===== src/rtl/spi_master_bmp280_if.sv =====
// Bundles the BMP280 SPI master's FSM-side handshake and sensor-side pins.
// The master modport is the SPI block's view; the slave modport is the peer's view.
interface spi_master_bmp280_if #(
    parameter int unsigned DATA_WIDTH_SPI_CONFIG = 16
);
    logic                             enable_spi;
    logic [DATA_WIDTH_SPI_CONFIG-1:0] tx_byte_spi;
    logic [DATA_WIDTH_SPI_CONFIG-1:0] rx_byte_spi;
    logic                             busy_spi;
    logic                             complete_spi;
    logic                             sclk;
    logic                             mosi;
    logic                             miso;
    logic                             cs_n;

    modport master (
        input  enable_spi,
        input  tx_byte_spi,
        input  miso,
        output rx_byte_spi,
        output busy_spi,
        output complete_spi,
        output sclk,
        output mosi,
        output cs_n
    );

    modport slave (
        output enable_spi,
        output tx_byte_spi,
        output miso,
        input  rx_byte_spi,
        input  busy_spi,
        input  complete_spi,
        input  sclk,
        input  mosi,
        input  cs_n
    );
endinterface


===== src/rtl/spi_master_bmp280.sv =====
// SPI mode-0 master for the BMP280: shifts one address+data frame out MSB-first,
// captures the same number of MISO bits, and pulses complete_spi at frame end.
// Frames repeat back-to-back while enable_spi is held, separated by a CS-high gap.
module spi_master_bmp280 #(
    parameter int unsigned CLK_FPGA              = 50000000,
    parameter int unsigned CLK_SPI               = 5000000,
    parameter int unsigned DATA_WIDTH_SPI_CONFIG = 16,
    parameter int unsigned CS_GAP_CYCLES         = 10
) (
    input  logic                 clk,
    input  logic                 rst_n,
    spi_master_bmp280_if.master  bus
);

    localparam int unsigned W            = DATA_WIDTH_SPI_CONFIG;
    localparam int unsigned HALF_DIV_RAW = CLK_FPGA / (2 * CLK_SPI);
    localparam int unsigned HALF_DIV     = (HALF_DIV_RAW < 1) ? 1 : HALF_DIV_RAW;
    localparam int unsigned DIV_W        = (HALF_DIV > 1) ? $clog2(HALF_DIV) : 1;
    localparam int unsigned BIT_W        = $clog2(W + 1);
    localparam int unsigned GAP_W        = (CS_GAP_CYCLES > 1) ? $clog2(CS_GAP_CYCLES) : 1;

    localparam logic [DIV_W-1:0] DIV_LAST   = DIV_W'(HALF_DIV - 1);
    localparam logic [BIT_W-1:0] BIT_ALL    = BIT_W'(W);
    localparam logic [BIT_W-1:0] BIT_PENULT = BIT_W'(W - 1);
    localparam logic [GAP_W-1:0] GAP_LAST   = GAP_W'(CS_GAP_CYCLES - 1);

    typedef enum logic [2:0] {
        ST_IDLE,
        ST_CS_SETUP,
        ST_SHIFT,
        ST_CS_HOLD,
        ST_GAP
    } state_t;

    state_t           state_q,    state_d;
    logic [DIV_W-1:0] div_q,      div_d;
    logic [BIT_W-1:0] bit_q,      bit_d;
    logic [GAP_W-1:0] gap_q,      gap_d;
    logic [W-1:0]     tx_sh_q,    tx_sh_d;
    logic [W-1:0]     rx_sh_q,    rx_sh_d;
    logic [W-1:0]     rx_byte_q,  rx_byte_d;
    logic             cs_n_q,     cs_n_d;
    logic             sclk_q,     sclk_d;
    logic             complete_q, complete_d;
    logic             div_done;

    assign div_done = (div_q == DIV_LAST);

    // State and datapath registers; synchronous active-low reset.
    always_ff @(posedge clk) begin
        if (!rst_n) begin
            state_q    <= ST_IDLE;
            div_q      <= '0;
            bit_q      <= '0;
            gap_q      <= '0;
            tx_sh_q    <= '0;
            rx_sh_q    <= '0;
            rx_byte_q  <= '0;
            cs_n_q     <= 1'b1;
            sclk_q     <= 1'b0;
            complete_q <= 1'b0;
        end else begin
            state_q    <= state_d;
            div_q      <= div_d;
            bit_q      <= bit_d;
            gap_q      <= gap_d;
            tx_sh_q    <= tx_sh_d;
            rx_sh_q    <= rx_sh_d;
            rx_byte_q  <= rx_byte_d;
            cs_n_q     <= cs_n_d;
            sclk_q     <= sclk_d;
            complete_q <= complete_d;
        end
    end

    // Next-state and datapath updates for the frame sequencer.
    always_comb begin
        state_d    = state_q;
        div_d      = div_q;
        bit_d      = bit_q;
        gap_d      = gap_q;
        tx_sh_d    = tx_sh_q;
        rx_sh_d    = rx_sh_q;
        rx_byte_d  = rx_byte_q;
        cs_n_d     = cs_n_q;
        sclk_d     = sclk_q;
        complete_d = 1'b0;

        unique case (state_q)
            ST_IDLE: begin
                if (bus.enable_spi) begin
                    tx_sh_d = bus.tx_byte_spi;
                    cs_n_d  = 1'b0;
                    bit_d   = '0;
                    div_d   = '0;
                    state_d = ST_CS_SETUP;
                end
            end

            ST_CS_SETUP: begin
                if (div_done) begin
                    div_d   = '0;
                    sclk_d  = 1'b1;
                    rx_sh_d = {rx_sh_q[W-2:0], bus.miso};
                    state_d = ST_SHIFT;
                end else begin
                    div_d = div_q + 1'b1;
                end
            end

            ST_SHIFT: begin
                if (div_done) begin
                    div_d = '0;
                    if (sclk_q) begin
                        // Falling edge: the last one leaves mosi on the final bit.
                        sclk_d = 1'b0;
                        bit_d  = bit_q + 1'b1;
                        if (bit_q != BIT_PENULT) begin
                            tx_sh_d = {tx_sh_q[W-2:0], 1'b0};
                        end
                    end else if (bit_q == BIT_ALL) begin
                        // Last bit has had a full low half-period; release to hold.
                        state_d = ST_CS_HOLD;
                    end else begin
                        sclk_d  = 1'b1;
                        rx_sh_d = {rx_sh_q[W-2:0], bus.miso};
                    end
                end else begin
                    div_d = div_q + 1'b1;
                end
            end

            ST_CS_HOLD: begin
                if (div_done) begin
                    div_d      = '0;
                    cs_n_d     = 1'b1;
                    rx_byte_d  = rx_sh_q;
                    complete_d = 1'b1;
                    gap_d      = '0;
                    state_d    = ST_GAP;
                end else begin
                    div_d = div_q + 1'b1;
                end
            end

            ST_GAP: begin
                if (gap_q == GAP_LAST) begin
                    state_d = ST_IDLE;
                end else begin
                    gap_d = gap_q + 1'b1;
                end
            end

            default: begin
                state_d = ST_IDLE;
            end
        endcase
    end

    // mosi is the head of the TX shift register, so it holds between frames.
    assign bus.mosi         = tx_sh_q[W-1];
    assign bus.sclk         = sclk_q;
    assign bus.cs_n         = cs_n_q;
    assign bus.rx_byte_spi  = rx_byte_q;
    assign bus.complete_spi = complete_q;
    assign bus.busy_spi     = (state_q != ST_IDLE);

endmodule


===== src/flat_wrapper.sv =====
// flat-port wrapper written by rule: the top's interface ports become plain ports
module spi_master_bmp280_flat 
#(
    parameter int unsigned CLK_FPGA              = 50000000,
    parameter int unsigned CLK_SPI               = 5000000,
    parameter int unsigned DATA_WIDTH_SPI_CONFIG = 16,
    parameter int unsigned CS_GAP_CYCLES         = 10
)
  (clk, rst_n, bus_enable_spi, bus_tx_byte_spi, bus_miso, bus_rx_byte_spi, bus_busy_spi, bus_complete_spi, bus_sclk, bus_mosi, bus_cs_n);
  spi_master_bmp280_if #(.DATA_WIDTH_SPI_CONFIG(DATA_WIDTH_SPI_CONFIG)) bus_i ();
  input  logic clk;
  input  logic rst_n;
  input wire logic [$bits(bus_i.enable_spi)-1:0] bus_enable_spi;
  input wire logic [$bits(bus_i.tx_byte_spi)-1:0] bus_tx_byte_spi;
  input wire logic [$bits(bus_i.miso)-1:0] bus_miso;
  output wire logic [$bits(bus_i.rx_byte_spi)-1:0] bus_rx_byte_spi;
  output wire logic [$bits(bus_i.busy_spi)-1:0] bus_busy_spi;
  output wire logic [$bits(bus_i.complete_spi)-1:0] bus_complete_spi;
  output wire logic [$bits(bus_i.sclk)-1:0] bus_sclk;
  output wire logic [$bits(bus_i.mosi)-1:0] bus_mosi;
  output wire logic [$bits(bus_i.cs_n)-1:0] bus_cs_n;
  assign bus_i.enable_spi = bus_enable_spi;
  assign bus_i.tx_byte_spi = bus_tx_byte_spi;
  assign bus_i.miso = bus_miso;
  assign bus_rx_byte_spi = bus_i.rx_byte_spi;
  assign bus_busy_spi = bus_i.busy_spi;
  assign bus_complete_spi = bus_i.complete_spi;
  assign bus_sclk = bus_i.sclk;
  assign bus_mosi = bus_i.mosi;
  assign bus_cs_n = bus_i.cs_n;
  spi_master_bmp280 #(.CLK_FPGA(CLK_FPGA), .CLK_SPI(CLK_SPI), .DATA_WIDTH_SPI_CONFIG(DATA_WIDTH_SPI_CONFIG), .CS_GAP_CYCLES(CS_GAP_CYCLES)) u_core (.clk(clk), .rst_n(rst_n), .bus(bus_i));
endmodule

===== config.mk =====
export PLATFORM = asap7
export DESIGN_NAME = spi_master_bmp280_flat
export DESIGN_NICKNAME = d
export VERILOG_FILES = /design/src/rtl/spi_master_bmp280_if.sv /design/src/rtl/spi_master_bmp280.sv /design/src/flat_wrapper.sv
export SDC_FILE = /design/constraint.sdc
export NUM_CORES = 1
export LEC_CHECK = 0
export BUFFER_PORTS_ARGS = -buffer_cell BUFx3_ASAP7_75t_R
export CORE_ASPECT_RATIO = 0.8
export CORE_MARGIN = 1.2
export CORE_UTILIZATION = 59
export CORNER = BC
export DETAILED_ROUTE_END_ITERATION = 6
export MAX_ROUTING_LAYER = M5
export PLACE_DENSITY = 0.93
export SLEW_MARGIN = 20
export SYNTH_ARGS = -nofsm -noshare
export SYNTH_HDL_FRONTEND = slang
export SYNTH_SLANG_ARGS = --single-unit

===== constraint.sdc =====
# times in ps, capacitances in fF
create_clock -name clk -period 230 [get_ports clk]
set_clock_uncertainty 5 [all_clocks]
set_input_delay 34.5 -clock clk [delete_from_list [all_inputs] [get_ports clk]]
set_output_delay 34.5 -clock clk [all_outputs]
set_load 2 [all_outputs]

# Yosys cells after proc, flatten, opt, wreduce, memory -nomap -nowiden
# Index checks and enable logic that the tools add are counted.
[totals]
output_inout_bits = 21
romBits = 0
wordCells = 86
latch_bits = 0
ramBits = 0
input_bits = 20
n_memories = 0
register_bits = 66
[op_classes]
n_eq_ne = 19
shifts = 0
n_reduce_logical = 18
mux = 36
div = 0
order_cmp = 0
n_mul = 0
addsub = 3
n_bitwise = 0
[ops]
columns = ["op", "n"]
rows = [
  ["2-to-1 mux 16 bit", 8],
  ["case mux 16 bit (2 select lines)", 2],
  ["2-to-1 mux 3 bit", 9],
  ["2-to-1 mux 5 bit", 3],
  ["case mux 3 bit (5 select lines)", 1],
  ["!= test 2 x 1 -> 1 bit, second input constant", 7],
  ["case mux 5 bit (2 select lines)", 1],
  ["AND reduction 5 bit", 2],
  ["nonzero test 2 bit", 5],
  ["AND reduction 3 bit", 3],
  ["2-to-1 mux 4 bit", 2],
  ["!= test 2 bit, second input constant", 4],
  ["case mux 4 bit (2 select lines)", 1],
  ["AND reduction 7 bit", 1],
  ["equality test 3 x 2 -> 1 bit, second input constant", 2],
  ["equality test 3 bit, second input constant", 2],
  ["2-to-1 mux 1 bit", 6],
  ["case mux 3 bit (2 select lines)", 1],
  ["AND reduction 2 bit", 3],
  ["adder 5 x 1 -> 5 bit, second input constant", 1],
  ["equality test 5 bit, second input constant", 1],
  ["!= test 5 x 4 -> 1 bit, second input constant", 1],
  ["adder 4 x 1 -> 4 bit, second input constant", 1],
  ["equality test 4 bit, second input constant", 1],
  ["7 further kinds", 8],
]

# Logic depth before layout (Yosys ltp)
# Gate-level depths: netlist of the first run.
[logic_depth]
depth_word = 5
depth_mapped = 8
depth_no_buf = 5

# Worst setup path before layout of the first run
# Ideal clock, no wire load.
[synth_path]
path_kind = "register to register"
from = "reg u_core.state_q[1]"
to = "reg u_core.rx_sh_q[10]"
setup_time_ps = 15.2
n_path_buf = 2
required_time_ps = 209.8
path_stages_with_launch = 7
path_slack_ps = 32.4
period_less_slack_ps = 197.6
t_arrival_ps = 177.5
path_cell_list = "DFFHQNx1 > BUFx6f > XOR2x1 > AND5x2 > BUFx2 > AO21x1 > OA211x2"
[synth_between]
elab_chain_len = 3
elab_cells_between_ends = 9
cone_classes = "6 x eq/ne; 1 x mux; 2 x reduce/logical"
[synth_rtl]
columns = ["element", "line", "text"]
rows = [
  ["from (decl)", "spi_master_bmp280.sv:35", "state_t state_q, state_d;"],
  ["from (signal assigned)", "spi_master_bmp280.sv:63", "state_q <= state_d;"],
  ["equality test 3 x 2 -> 1 bit / equality test 3 x 1 -> 1 bit (equally long branches)", "spi_master_bmp280.sv:89", "unique case (state_q)"],
  ["!= test 2 bit (no line) (tied with other cells)", "--", ""],
  ["AND reduction 5 bit (no line)", "--", ""],
  ["to (signal assigned)", "spi_master_bmp280.sv:68", "rx_sh_q <= rx_sh_d;"],
  ["to (decl)", "spi_master_bmp280.sv:40", "logic [W-1:0] rx_sh_q, rx_sh_d;"],
]
# Parallel ways exist; a longest one is shown, timed or not.
# A chain may end at the register's enable or synchronous reset.

# Worst setup path in the final report of the first run
[layout_path]
from = "reg u_core.bit_q[0]"
to = "reg u_core.rx_sh_q[1]"
[layout_between]
elab_chain_len = 3
[layout_rtl]
columns = ["element", "line", "text"]
rows = [
  ["from (decl)", "spi_master_bmp280.sv:37", "logic [BIT_W-1:0] bit_q, bit_d;"],
  ["from (signal assigned)", "spi_master_bmp280.sv:65", "bit_q <= bit_d;"],
  ["equality test 5 bit", "spi_master_bmp280.sv:121", "end else if (bit_q == BIT_ALL) begin"],
  ["!= test 2 bit (no line)", "--", ""],
  ["AND reduction 5 bit (no line)", "--", ""],
]
# Every way passes these cells.

==> implementation parameters, run 1 <==
Parameter                              Value

Placed design
  Half-perimeter wire length of the detailed placement result    554 µm
  Count of input and output buffers    40
  Placed cell count    432
  Last weighted congestion value of the routability-driven placer    0.614
  Worst-case setup slack after placement    17.5 ps
  Placed Instance Area    50.4 µm²

Critical path
  Crit-path cells    INVx1 -> OR5x1 -> AO21x1 -> NAND2x2 -> OA211x2
  Worst endpoint data arrival time    250 ps
  Max incr delay on CP    51 ps
  Critical path required time    264 ps
  Worst setup EP type    register
  Crit Path Class    register to register
  Number of buffers and inverters on the critical path    1
  Critical Path Slowest Stage Cell    DFFHQNx1
  Category of the worst setup path launch point    register
  Top delay family on crit path    simple AND/OR/NAND/NOR gates
  Critical Path Fanout Max    17

Global route
  Largest net degree at the start of global routing    54
  Number of global-route vias before repair    2,891
  First-pass GRT wire length    1300 µm
  Total global-route track usage    0.0991
  Final global-route overflow total    0

Floorplanning
  Total Die Area    128 µm²
  Core region area    74.7 µm²
  Horizontal die dimension    about 12 µm
  Initial core utilization    0.626
  Vertical die dimension    10.4 µm
  Ports placed on the boundary    between 40 and 50
  Floorplan row count    28

Clocking
  Setup Fix Bufs, Post-CTS    0
  Number of CTS-inserted buffers    9
  Number of buffers between clock root and the deepest sink    2
  TritonCTS clock tree    done
  Maximum level of the CTS H-tree    3
  Clock sink count    66
  Clock-pin transition on the worst setup and hold timing paths    ~27 ps
  Clock latency at the later pin of the worst-skew pair    47 ps
  Hold_buf cts    2
  # resized after CTS    0
  Master cell of the clock root buffer    BUFx2

Run status
  Outcome    finished, final reports clean

Synthesis
  Netlist cell types    34
  Register area share after synthesis    0.412
  Mapped Area    46.8 µm²
  Post-Syn Nets    369
  Synth area leader    DFFHQNx1
  Area share of the leading cell type in the synthesized netlist    0.412
  Synthesized instance count    349
  Flops & latches, synth    66
  Top_reg_cell synth    DFFHQNx1
  Async S/R FF share, synth    0
  Top post-synthesis cells by area    DFFHQNx1 (41%), OA211x2 (12%), AOI211x1 (6.4%)
  Synthesis Warnings    1
  Avg Synthesized Cell Area    0.134 µm²

Route
  Post-route DRC violation count    0
  Routed length per instance    approximately 1.7 µm
  Total detailed-routing wirelength    784 µm
  Vias/cell    between 6 and 7
  First drt pass iteration count    4
  First-iteration detailed-routing DRC count    184
  Antenna-violating nets left    0
  Routed via count    3,114

Cells and area
  Fill cell count    339
  Number of standard cells in the final layout excluding fillers    450
  Layout Area Growth over Synthesis    12.3%
  Area of all placed cells without fillers    52.5 µm²
  Proportion of layout cells with a drive suffix above 1    0.409
  Nets    409
  Count of antenna diodes in the layout    0

Pwr
  Static power due to leakage    35.4 nW
  Cell area power density    24,300 mW/mm²
  Worst vdd ir    about 10 mV

Timing
  Max-slew violation total from the final report    0
  Shortest clock period the worst path allows after layout    216 ps
  RSZ-0062 raised after global routing    no
  Minimum setup slack in the final design    13.8 ps
  Worst-case hold slack    about 6.7 ps
  Hold violation total from the final report    0
  F_max    between 4000 and 5000 MHz
  Relative max-transition margin    0.704
  Endpoints failing setup    0
  Share of the clock period used by the worst path after layout    0.940
  Transition time at the pin with the least slew margin    between 90 and 100 ps
  Final-layout setup total negative slack    0 ps

Min path
  Class of the most critical hold timing path    input port to register

Job
  Reported max-cap violation count    0
==> worst reg2reg max path: cells and delay by family, from the launching register on <==
family / cells / stage delay [ps]
and+or+nand+nor: 2 / 69
buffers and inverters: 1 / 18
AOI/OAI and AO/OA: 2 / 65
DFF: 1 / 51
==> metal layers <==
metal / vias up / track usage / wire (µm)
M7: - / - / 0
M6: 0 / - / 0
M5: 0 / 0.0249 / 29
M4: 36 / 0.0273 / 72
M3: 167 / 0.145 / 387
M2: 1629 / 0.175 / 295
M1: 1282 / - / -
==> cell usage in the layout (no fill, tap or decap) <==
cell type,n
OAI22x1,1
INVx3,1
OA21x2,5
BUFx12,2
INVx5,1
INVx6,1
NOR2x2,1
OR2x6,1
OR5x1,1
NOR3x1,1
AOI211x1,17
AND2x2,6
OR4x1,5
BUFx6f,2
AND4x1,3
XNOR2x2,3
BUFx4f,1
XOR2x1,1
AOI21x1,3
NAND2x2,3
OA31x2,1
INVx1,54
OR2x2,19
OR3x1,6
BUFx2,11
AND5x2,1
BUFx24,1
AO21x1,26
OA211x2,50
AND3x1,8
BUFx3,50
OA22x2,1
AND5x1,2
DFFHQNx1,66
AO32x1,4
AO221x1,1
OAI21x1,1
NOR2x1,9
NAND2x1,24
==> worst paths after layout <==
check / start / endpoint / slack, ps / cells after the start
min: bus_tx_byte_spi[0] / u_core.tx_sh_q[0] / 7 / 4
max: u_core.bit_q[0] / u_core.rx_sh_q[1] / 14 / 5
max reg2reg: u_core.bit_q[0] / u_core.rx_sh_q[1] / 14 / 5
min reg2reg: u_core.tx_sh_q[3] / u_core.tx_sh_q[3] / 35 / 1
==> sequential cells by signal, summed over array words and instances (netlist names), 3 cells and up <==
register,cells
u_core.bit_q,5
u_core.rx_sh_q,16
u_core.bus.rx_byte_spi,16
u_core.div_q,3
u_core.gap_q,4
u_core.state_q,3
u_core.tx_sh_q,16
==> area by class of cell <==
class | instances | area [µm²] | area share
inverter | 54 | 2.36 | 0.0450
clock buffer | 13 | 1.68 | 0.0319
sequential | 66 | 19.2 | 0.366
clock inverter | 3 | 0.292 | 0.00555
timing repair buffer | 54 | 4.81 | 0.0916
tap | 56 | 1.63 | 0.0311
multi-input combinational | 204 | 22.5 | 0.429
==> cell usage after synthesis, types with 2 or more instances <==
master	number
NAND2x1	24
AND3x1	8
BUFx3	3
AO32x1	4
BUFx2	13
AOI211x1	17
AND2x2	6
NOR2x1	9
AND5x1	2
NAND2x2	3
DFFHQNx1	66
OR2x2	19
OA21x2	5
BUFx6f	8
OA211x2	50
XNOR2x2	3
AO21x1	26
AND4x1	3
AOI21x1	3
OR3x1	6
INVx1	54
OR4x1	5
==> where the power goes <==
part | leakage (nW) | switching, W | internal (W)
Clock | 1.62 | 0.000172 | 0.000189
Combinational | 23.0 | 0.000200 | 0.000175
Sequential | 10.8 | 0.0000332 | 0.000506
Total | 35.4 | 0.000405 | 0.000870
==> metrics by stage <==
stage,total power (W),utilization
2_1_floorplan,0.000902,-
3_3_place_gp,0.000923,0.675
3_5_place_dp,0.000931,0.675
4_1_cts,0.00128,0.703
5_1_grt,0.00131,0.703
6_report,0.00128,0.703
==> cell families after synthesis <==
logic type / synth area share
xor gates and xnor gates: 0.0140
and+or+nand+nor: 0.186
DFF: 0.412
AOI/OAI and AO/OA: 0.282
buffers and inverters: 0.107
(Power assumes the default switching activity.)
==> inputs of run 2 (changes only) <==
--- a/config.mk
+++ b/config.mk
@@ -5,10 +5,11 @@
 export SDC_FILE = /design/constraint.sdc
 export NUM_CORES = 1
 export LEC_CHECK = 0
+export ABC_AREA = 1
 export BUFFER_PORTS_ARGS = -buffer_cell BUFx3_ASAP7_75t_R
 export CORE_ASPECT_RATIO = 0.8
 export CORE_MARGIN = 1.2
-export CORE_UTILIZATION = 59
+export CORE_UTILIZATION = 60
 export CORNER = BC
 export DETAILED_ROUTE_END_ITERATION = 6
 export MAX_ROUTING_LAYER = M5
==> implementation parameters, run 2 <==
Parameter                              Value

Route
  Detailed-routing wirelength on M2    327 µm (+11%)
  Routed via count    3,432 (+10%)
  Post-route DRC violation count    0 (unchanged)
  Routed wire length on M3    428 µm (+11%)
  Routed length per instance    1.62 µm (-7.1%)
  First-iteration detailed-routing DRC count    111 (-40%)
  First drt pass iteration count    2 (-2)
  Routed wl M4    67 µm (-6.9%)
  Total detailed-routing wirelength    859 µm (+9.6%)
  Vias/cell    6.46 (-6.6%)
  Antenna-violating nets left    0 (unchanged)

Critical path
  Crit Path Class    register to primary output
  Register-to-register setup slack    17 ps (+3 ps)
  Worst endpoint data arrival time    174 ps (-77 ps)
  Critical Path Sink    bus_busy_spi
  Critical Path Fanout Max    7 (-10)
  Category of the worst setup path launch point    register
  Critical path launch point    u_core.state_q[2]
  Capture point of the worst reg-to-reg path    u_core.gap_q[0]
  Worst setup EP type    primary output
  R2R cell count    6 (+1)
  Reg-to-Reg Start    u_core.div_q[0]
  Critical path required time    191 ps (-73 ps)

Timing
  F_max    4690 MHz (+1.4%)
  Share of the clock period used by the worst path after layout    0.926 (-0.0134)
  Endpoints failing setup    0 (unchanged)
  Final-layout setup total negative slack    0 ps (unchanged)
  Hold violation total from the final report    0 (unchanged)
  Relative max-transition margin    0.795 (+0.0904)
  Shortest clock period the worst path allows after layout    213 ps (-3.09 ps)
  Transition time at the pin with the least slew margin    65.7 ps (-28.9 ps)
  Max-slew violation total from the final report    0 (unchanged)
  RSZ-0062 raised after global routing    no

Floorplanning
  Vertical die dimension    10.9 µm (+4.9%)
  Horizontal die dimension    13.0 µm (+5.2%)
  Total Die Area    141 µm² (+10%)
  Core region area    85.3 µm² (+14%)
  Ports placed on the boundary    41 (unchanged)
  Floorplan row count    30 (+7.1%)
  Initial core utilization    0.631 (+0.00558)

Cells and area
  Final cell utilization of the core    0.711 (+0.00795)
  Most common cell after layout, fill and taps aside    INVx1
  Proportion of layout cells with a drive suffix above 1    0.344 (-0.0647)
  Commonest cells after routing, fill and taps aside    INVx1 (73), DFFHQNx1 (66), OAI21x1 (55), BUFx3 (48), OA21x2 (40)
  Layout Area Growth over Synthesis    12.6%
  Nets    486 (+19%)
  Count of antenna diodes in the layout    0 (unchanged)

Clocking
  Clock-pin transition on the worst setup and hold timing paths    25 ps (-2 ps)
  Number of buffers between clock root and the deepest sink    2 (unchanged)
  TritonCTS clock tree    done
  Number of CTS-inserted buffers    9 (unchanged)
  Clock latency at the later pin of the worst-skew pair    48 ps (about the same)
  Setup Fix Bufs, Post-CTS    0 (unchanged)
  Clock sink count    66 (unchanged)
  Maximum level of the CTS H-tree    3 (unchanged)
  Master cell of the clock root buffer    BUFx2

Global route
  Total global-route track usage    0.103 (+0.00392)
  Final global-route overflow total    0 (unchanged)
  Largest net degree at the start of global routing    33 (-39%)
  Number of global-route vias before repair    3,368 (+16%)
  First-pass GRT wire length    1490 µm (+15%)

Pwr
  Comb pwr share    0.401 (+0.107)
  Worst vdd ir    9.78 mV (-2.0%)
  Switching power    0.000602 W (+49%)
  Internal portion of total power    0.000962 W (+10%)
  Static power due to leakage    39.2 nW (+11%)
  Cell area power density    25,800 mW/mm² (+6.2%)
  Share of power burned in the clock network    0.242 (-0.041)
  Fraction of power spent switching nets    0.385 (+0.0674)
  Register share of total power    0.357 (-0.066)

Synthesis
  Flops & latches, synth    66 (unchanged)
  Post-Syn Nets    440 (+19%)
  Top_reg_cell synth    DFFHQNx1
  Netlist cell types    30 (-12%)
  Top cells by instance count after synthesis    INVx1 (73), DFFHQNx1 (66), OAI21x1 (55), OA21x2 (40), NAND2x1 (32)
  Synthesis Warnings    1 (unchanged)
  Synth area leader    DFFHQNx1
  Mapped Area    53.9 µm² (+15%)
  Area share of the leading cell type in the synthesized netlist    0.357 (-0.0543)
  Async S/R FF share, synth    0 (unchanged)
  Avg Synthesized Cell Area    0.128 µm² (-4.3%)
  Register area share after synthesis    0.357 (-0.0543)
  Most frequently used cell type in the post-synthesis netlist    INVx1
  Top post-synthesis cells by area    DFFHQNx1 (36%), OAI21x1 (12%), OA21x2 (7.6%)
  Synthesized instance count    420 (+20%)

Run status
  Outcome    finished, final reports clean

Job
  Reported max-cap violation count    0 (unchanged)

Placed design
  Count of input and output buffers    40 (unchanged)
  Last weighted congestion value of the routability-driven placer    0.583 (-5.0%)
  Half-perimeter wire length of the detailed placement result    642 µm (+16%)

Min path
  Class of the most critical hold timing path    input port to register
==> run 2: final cells by class <==
| class | instances | area [µm²] |
|---|---|---|
| Clock buffer | 13 | 1.79 |
| Clock inverter | 3 | 0.277 |
| Fill cell | 367 | 24.6 |
| Inverter | 76 | 3.44 |
| Multi-Input combinational cell | 257 | 28.9 |
| Sequential cell | 66 | 19.2 |
| Tap cell | 60 | 1.75 |
| Timing Repair Buffer | 56 | 5.22 |
==> run 2: how the worst min path moves through the flow <==
stage	start	endpoint	slack, ps	depth (start not counted)
floorplan	u_core.rx_sh_q[15]	u_core.bus.rx_byte_spi[15]	29	1
global placement	u_core.rx_sh_q[15]	u_core.bus.rx_byte_spi[15]	31	1
detailed placement	u_core.rx_sh_q[15]	u_core.bus.rx_byte_spi[15]	31	1
CTS	bus_tx_byte_spi[0]	u_core.tx_sh_q[0]	2	4
global route	bus_tx_byte_spi[0]	u_core.tx_sh_q[0]	2	4
finish	bus_tx_byte_spi[0]	u_core.tx_sh_q[0]	2	4
==> run 2: power groups by stage <==
stage                     Sequential, W  Combinational [W]  Clock, W
after floorplan                0.000575           0.000535         0
after global placement         0.000575           0.000612         0
after detailed placement       0.000576           0.000623         0
after CTS                      0.000558           0.000628  0.000379
after global routing           0.000562           0.000655  0.000393
final                          0.000558           0.000627  0.000378
==> run 2: logic make-up (layout without fill, tap and decap cells) <==
group                     after synthesis  after routing  synth area share
buffers and inverters                  97            148             0.106
and+or+nand+nor                       123            123             0.263
xor gates and xnor gates                1              1           0.00298
AOI/OAI and AO/OA                     133            133             0.271
DFF                                    66             66             0.357
==> run 2: metal layers <==
layer / share of wire / global-route usage / up-vias
M1: - / - / 1426
M2: 0.38 / 0.178 / 1804
M3: 0.50 / 0.155 / 162
M4: 0.078 / 0.0259 / 40
M5: 0.041 / 0.0271 / 0
M6: 0 / - / 0
M7: 0 / - / -
==> run 2: repair_timing <==
item	4_1_cts	5_1_grt
hold buffers	2	0
resized for setup	0	0
endpoints found under the hold margin	3	0
==> run 2: critical path: stages (launching register included) <==
cell and delay (ps):
DFFHQNx1 62, NAND2x2 26, NOR2x1 14, INVx1 8
BUFx3 14
==> run 2: metrics by stage <==
stage	area (µm²)	setup WS [ps]	hold slack, ps	power, W	instances
global placement	58.4	22.8	30.8	0.00119	513
floorplan	53.9	36.0	29.0	0.00111	420
global route	60.7	8.60	1.58	0.00161	531
CTS	60.7	17.0	1.69	0.00157	531
detailed placement	58.4	21.4	31.1	0.00120	513
finish	60.7	16.9	1.65	0.00156	531
==> inputs of run 3 (changes only) <==
--- a/config.mk
+++ b/config.mk
@@ -14,6 +14,7 @@
 export DETAILED_ROUTE_END_ITERATION = 6
 export MAX_ROUTING_LAYER = M5
 export PLACE_DENSITY = 0.93
+export RECOVER_POWER = 100
 export SLEW_MARGIN = 20
 export SYNTH_ARGS = -nofsm -noshare
 export SYNTH_HDL_FRONTEND = slang
==> implementation parameters, run 3 (synthesis gave the netlist of run 2 again) <==
Parameter                              Value

Floorplanning
  Vertical die dimension    10.9 µm (unchanged)
  Total Die Area    141 µm² (unchanged)
  Initial core utilization    0.631 (unchanged)
  Core region area    85.3 µm² (unchanged)
  Floorplan row count    30 (unchanged)
  Horizontal die dimension    13.0 µm (unchanged)
  Ports placed on the boundary    41 (unchanged)

Run status
  Outcome    finished, final reports clean

Clocking
  Maximum level of the CTS H-tree    3 (unchanged)
  Setup Fix Bufs, Post-CTS    0 (unchanged)
  Clock latency at the later pin of the worst-skew pair    48 ps (about the same)
  Clock sink count    66 (unchanged)
  # resized after CTS    0 (unchanged)
  Number of CTS-inserted buffers    9 (unchanged)
  TritonCTS clock tree    done
  Master cell of the clock root buffer    BUFx2
  Clock-pin transition on the worst setup and hold timing paths    25 ps (about the same)
  Number of buffers between clock root and the deepest sink    2 (unchanged)

Timing
  Relative max-transition margin    0.795 (about the same)
  Final-layout setup total negative slack    0 ps (unchanged)
  Transition time at the pin with the least slew margin    65.7 ps (+0.0706 ps)
  Share of the clock period used by the worst path after layout    0.950 (+0.0238)
  Endpoints failing setup    0 (unchanged)
  F_max    4580 MHz (-2.5%)
  RSZ-0062 raised after global routing    no
  Shortest clock period the worst path allows after layout    219 ps (+5.47 ps)
  Hold violation total from the final report    0 (unchanged)
  Max-slew violation total from the final report    0 (unchanged)

Route
  First drt pass iteration count    3 (+1)
  Total detailed-routing wirelength    864 µm (+0.58%)
  Antenna-violating nets left    0 (unchanged)
  Routed via count    3,457 (+0.73%)
  Post-route DRC violation count    0 (unchanged)
  First-iteration detailed-routing DRC count    112 (+0.90%)
  Vias/cell    6.51 (+0.73%)
  Routed length per instance    1.63 µm (+0.58%)

Placed design
  Last weighted congestion value of the routability-driven placer    0.583 (unchanged)
  Half-perimeter wire length of the detailed placement result    642 µm (unchanged)
  Count of input and output buffers    40 (unchanged)

Global route
  Final global-route overflow total    0 (unchanged)
  First-pass GRT wire length    1490 µm (unchanged)
  Total global-route track usage    0.103 (unchanged)
  Number of global-route vias before repair    3,368 (unchanged)
  Largest net degree at the start of global routing    33 (unchanged)

Critical path
  Worst setup EP type    register
  Critical Path Fanout Max    16 (+9)
  Critical Path Slowest Stage Cell    DFFHQNx1
  Max incr delay on CP    61 ps (about the same)
  Worst endpoint data arrival time    252 ps (+78 ps)
  Category of the worst setup path launch point    register
  Number of buffers and inverters on the critical path    1 (-1)
  Crit-path cells    AND2x2 -> NAND2x2 -> NAND2x1 -> AND2x2 -> NAND2x2 -> BUFx3 -> OAI21x1 -> NOR2x2
  Top delay family on crit path    simple AND/OR/NAND/NOR gates
  Crit Path Class    register to register
  Critical path required time    263 ps (+73 ps)

Min path
  Class of the most critical hold timing path    input port to register

Job
  Reported max-cap violation count    0 (unchanged)

Cells and area
  Total area of multi-input combinational cells    28.8 µm² (-0.40%)
  Count of antenna diodes in the layout    0 (unchanged)
  Layout Area Growth over Synthesis    11.6%
  Final cell utilization of the core    0.705 (-0.00615)
  Proportion of layout cells with a drive suffix above 1    0.340 (-0.00425)
  Fill cell count    381 (+3.8%)
  Sequential cell area in the final layout    19.2 µm² (unchanged)
  Nets    486 (unchanged)
  Commonest cells after routing, fill and taps aside    INVx1 (74), DFFHQNx1 (66), OAI21x1 (55), OA21x2 (40), BUFx2 (34)
  Most common cell after layout, fill and taps aside    INVx1

Pwr
  Cell area power density    25,800 mW/mm² (about the same)
  Static power due to leakage    38.1 nW (-2.7%)
  Worst vdd ir    9.64 mV (-1.4%)
## run 3: cell count changes in the layout (fill, tap and decap cells not counted)
cell / delta
INVx2: -1
BUFx3: -22
BUFx6f: -1
AND2x4: -1
AND2x2: +1
NAND2x1: +1
INVx1: +1
NAND2x2: -1
BUFx2: +23
## run 3: area by class of cell
cell class,instances,area share
clock buffers,13,0.0298
clock inverters,3,0.00461
inverters,76,0.0570
multi-input cells,257,0.479
flip-flops and latches,66,0.320
well taps,60,0.0291
repair buffers,56,0.0803
## run 3: final timing paths
path                                         start                    endpoint  slack, ps  cells after the start
worst max-delay path             u_core.state_q[2]          u_core.rx_sh_q[14]         11                      8
worst min-delay path            bus_tx_byte_spi[0]           u_core.tx_sh_q[0]          2                      4
worst max register to register   u_core.state_q[2]          u_core.rx_sh_q[14]         11                      8
worst min register to register  u_core.rx_sh_q[15]  u_core.bus.rx_byte_spi[15]         31                      1
## run 3: power by group
| group | switching, W | internal, W | leakage (nW) |
|---|---|---|---|
| Clock | 0.000171 | 0.000207 | 1.74 |
| Sequential | 0.0000421 | 0.000516 | 10.8 |
| Combinational | 0.000385 | 0.000228 | 25.5 |
| Total | 0.000598 | 0.000951 | 38.1 |
## run 3: tightest hold or removal path: stages
cell	delay [ps]
BUFx3	10
INVx1	4
OR4x1	12
AOI21x1	7
## run 3: per-layer routing
metal | part of all wire | wire (µm) | track usage
M2 | 0.38 | 331 | 0.178
M3 | 0.49 | 427 | 0.155
M4 | 0.079 | 68 | 0.0259
M5 | 0.042 | 36 | 0.0271
M6 | 0 | 0 | -
M7 | 0 | 0 | -
## run 3: metrics by stage
step           area [µm²]  instances  hold WS, ps  total power, W  setup slack (ps)
2_1_floorplan        53.9        420         29.0         0.00111              36.0
3_3_place_gp         58.4        513         30.8         0.00119              22.8
3_5_place_dp         58.4        513         31.1         0.00120              21.4
4_1_cts              60.7        531         1.69         0.00157              17.0
5_1_grt              60.1        531         1.58         0.00160              5.03
6_report             60.1        531         1.72         0.00155              11.5
## run 3: timing repair
action,4_1_cts,5_1_grt
endpoints found under the setup margin,0,0
hold endpoints to repair,3,0
hold buffers,2,0
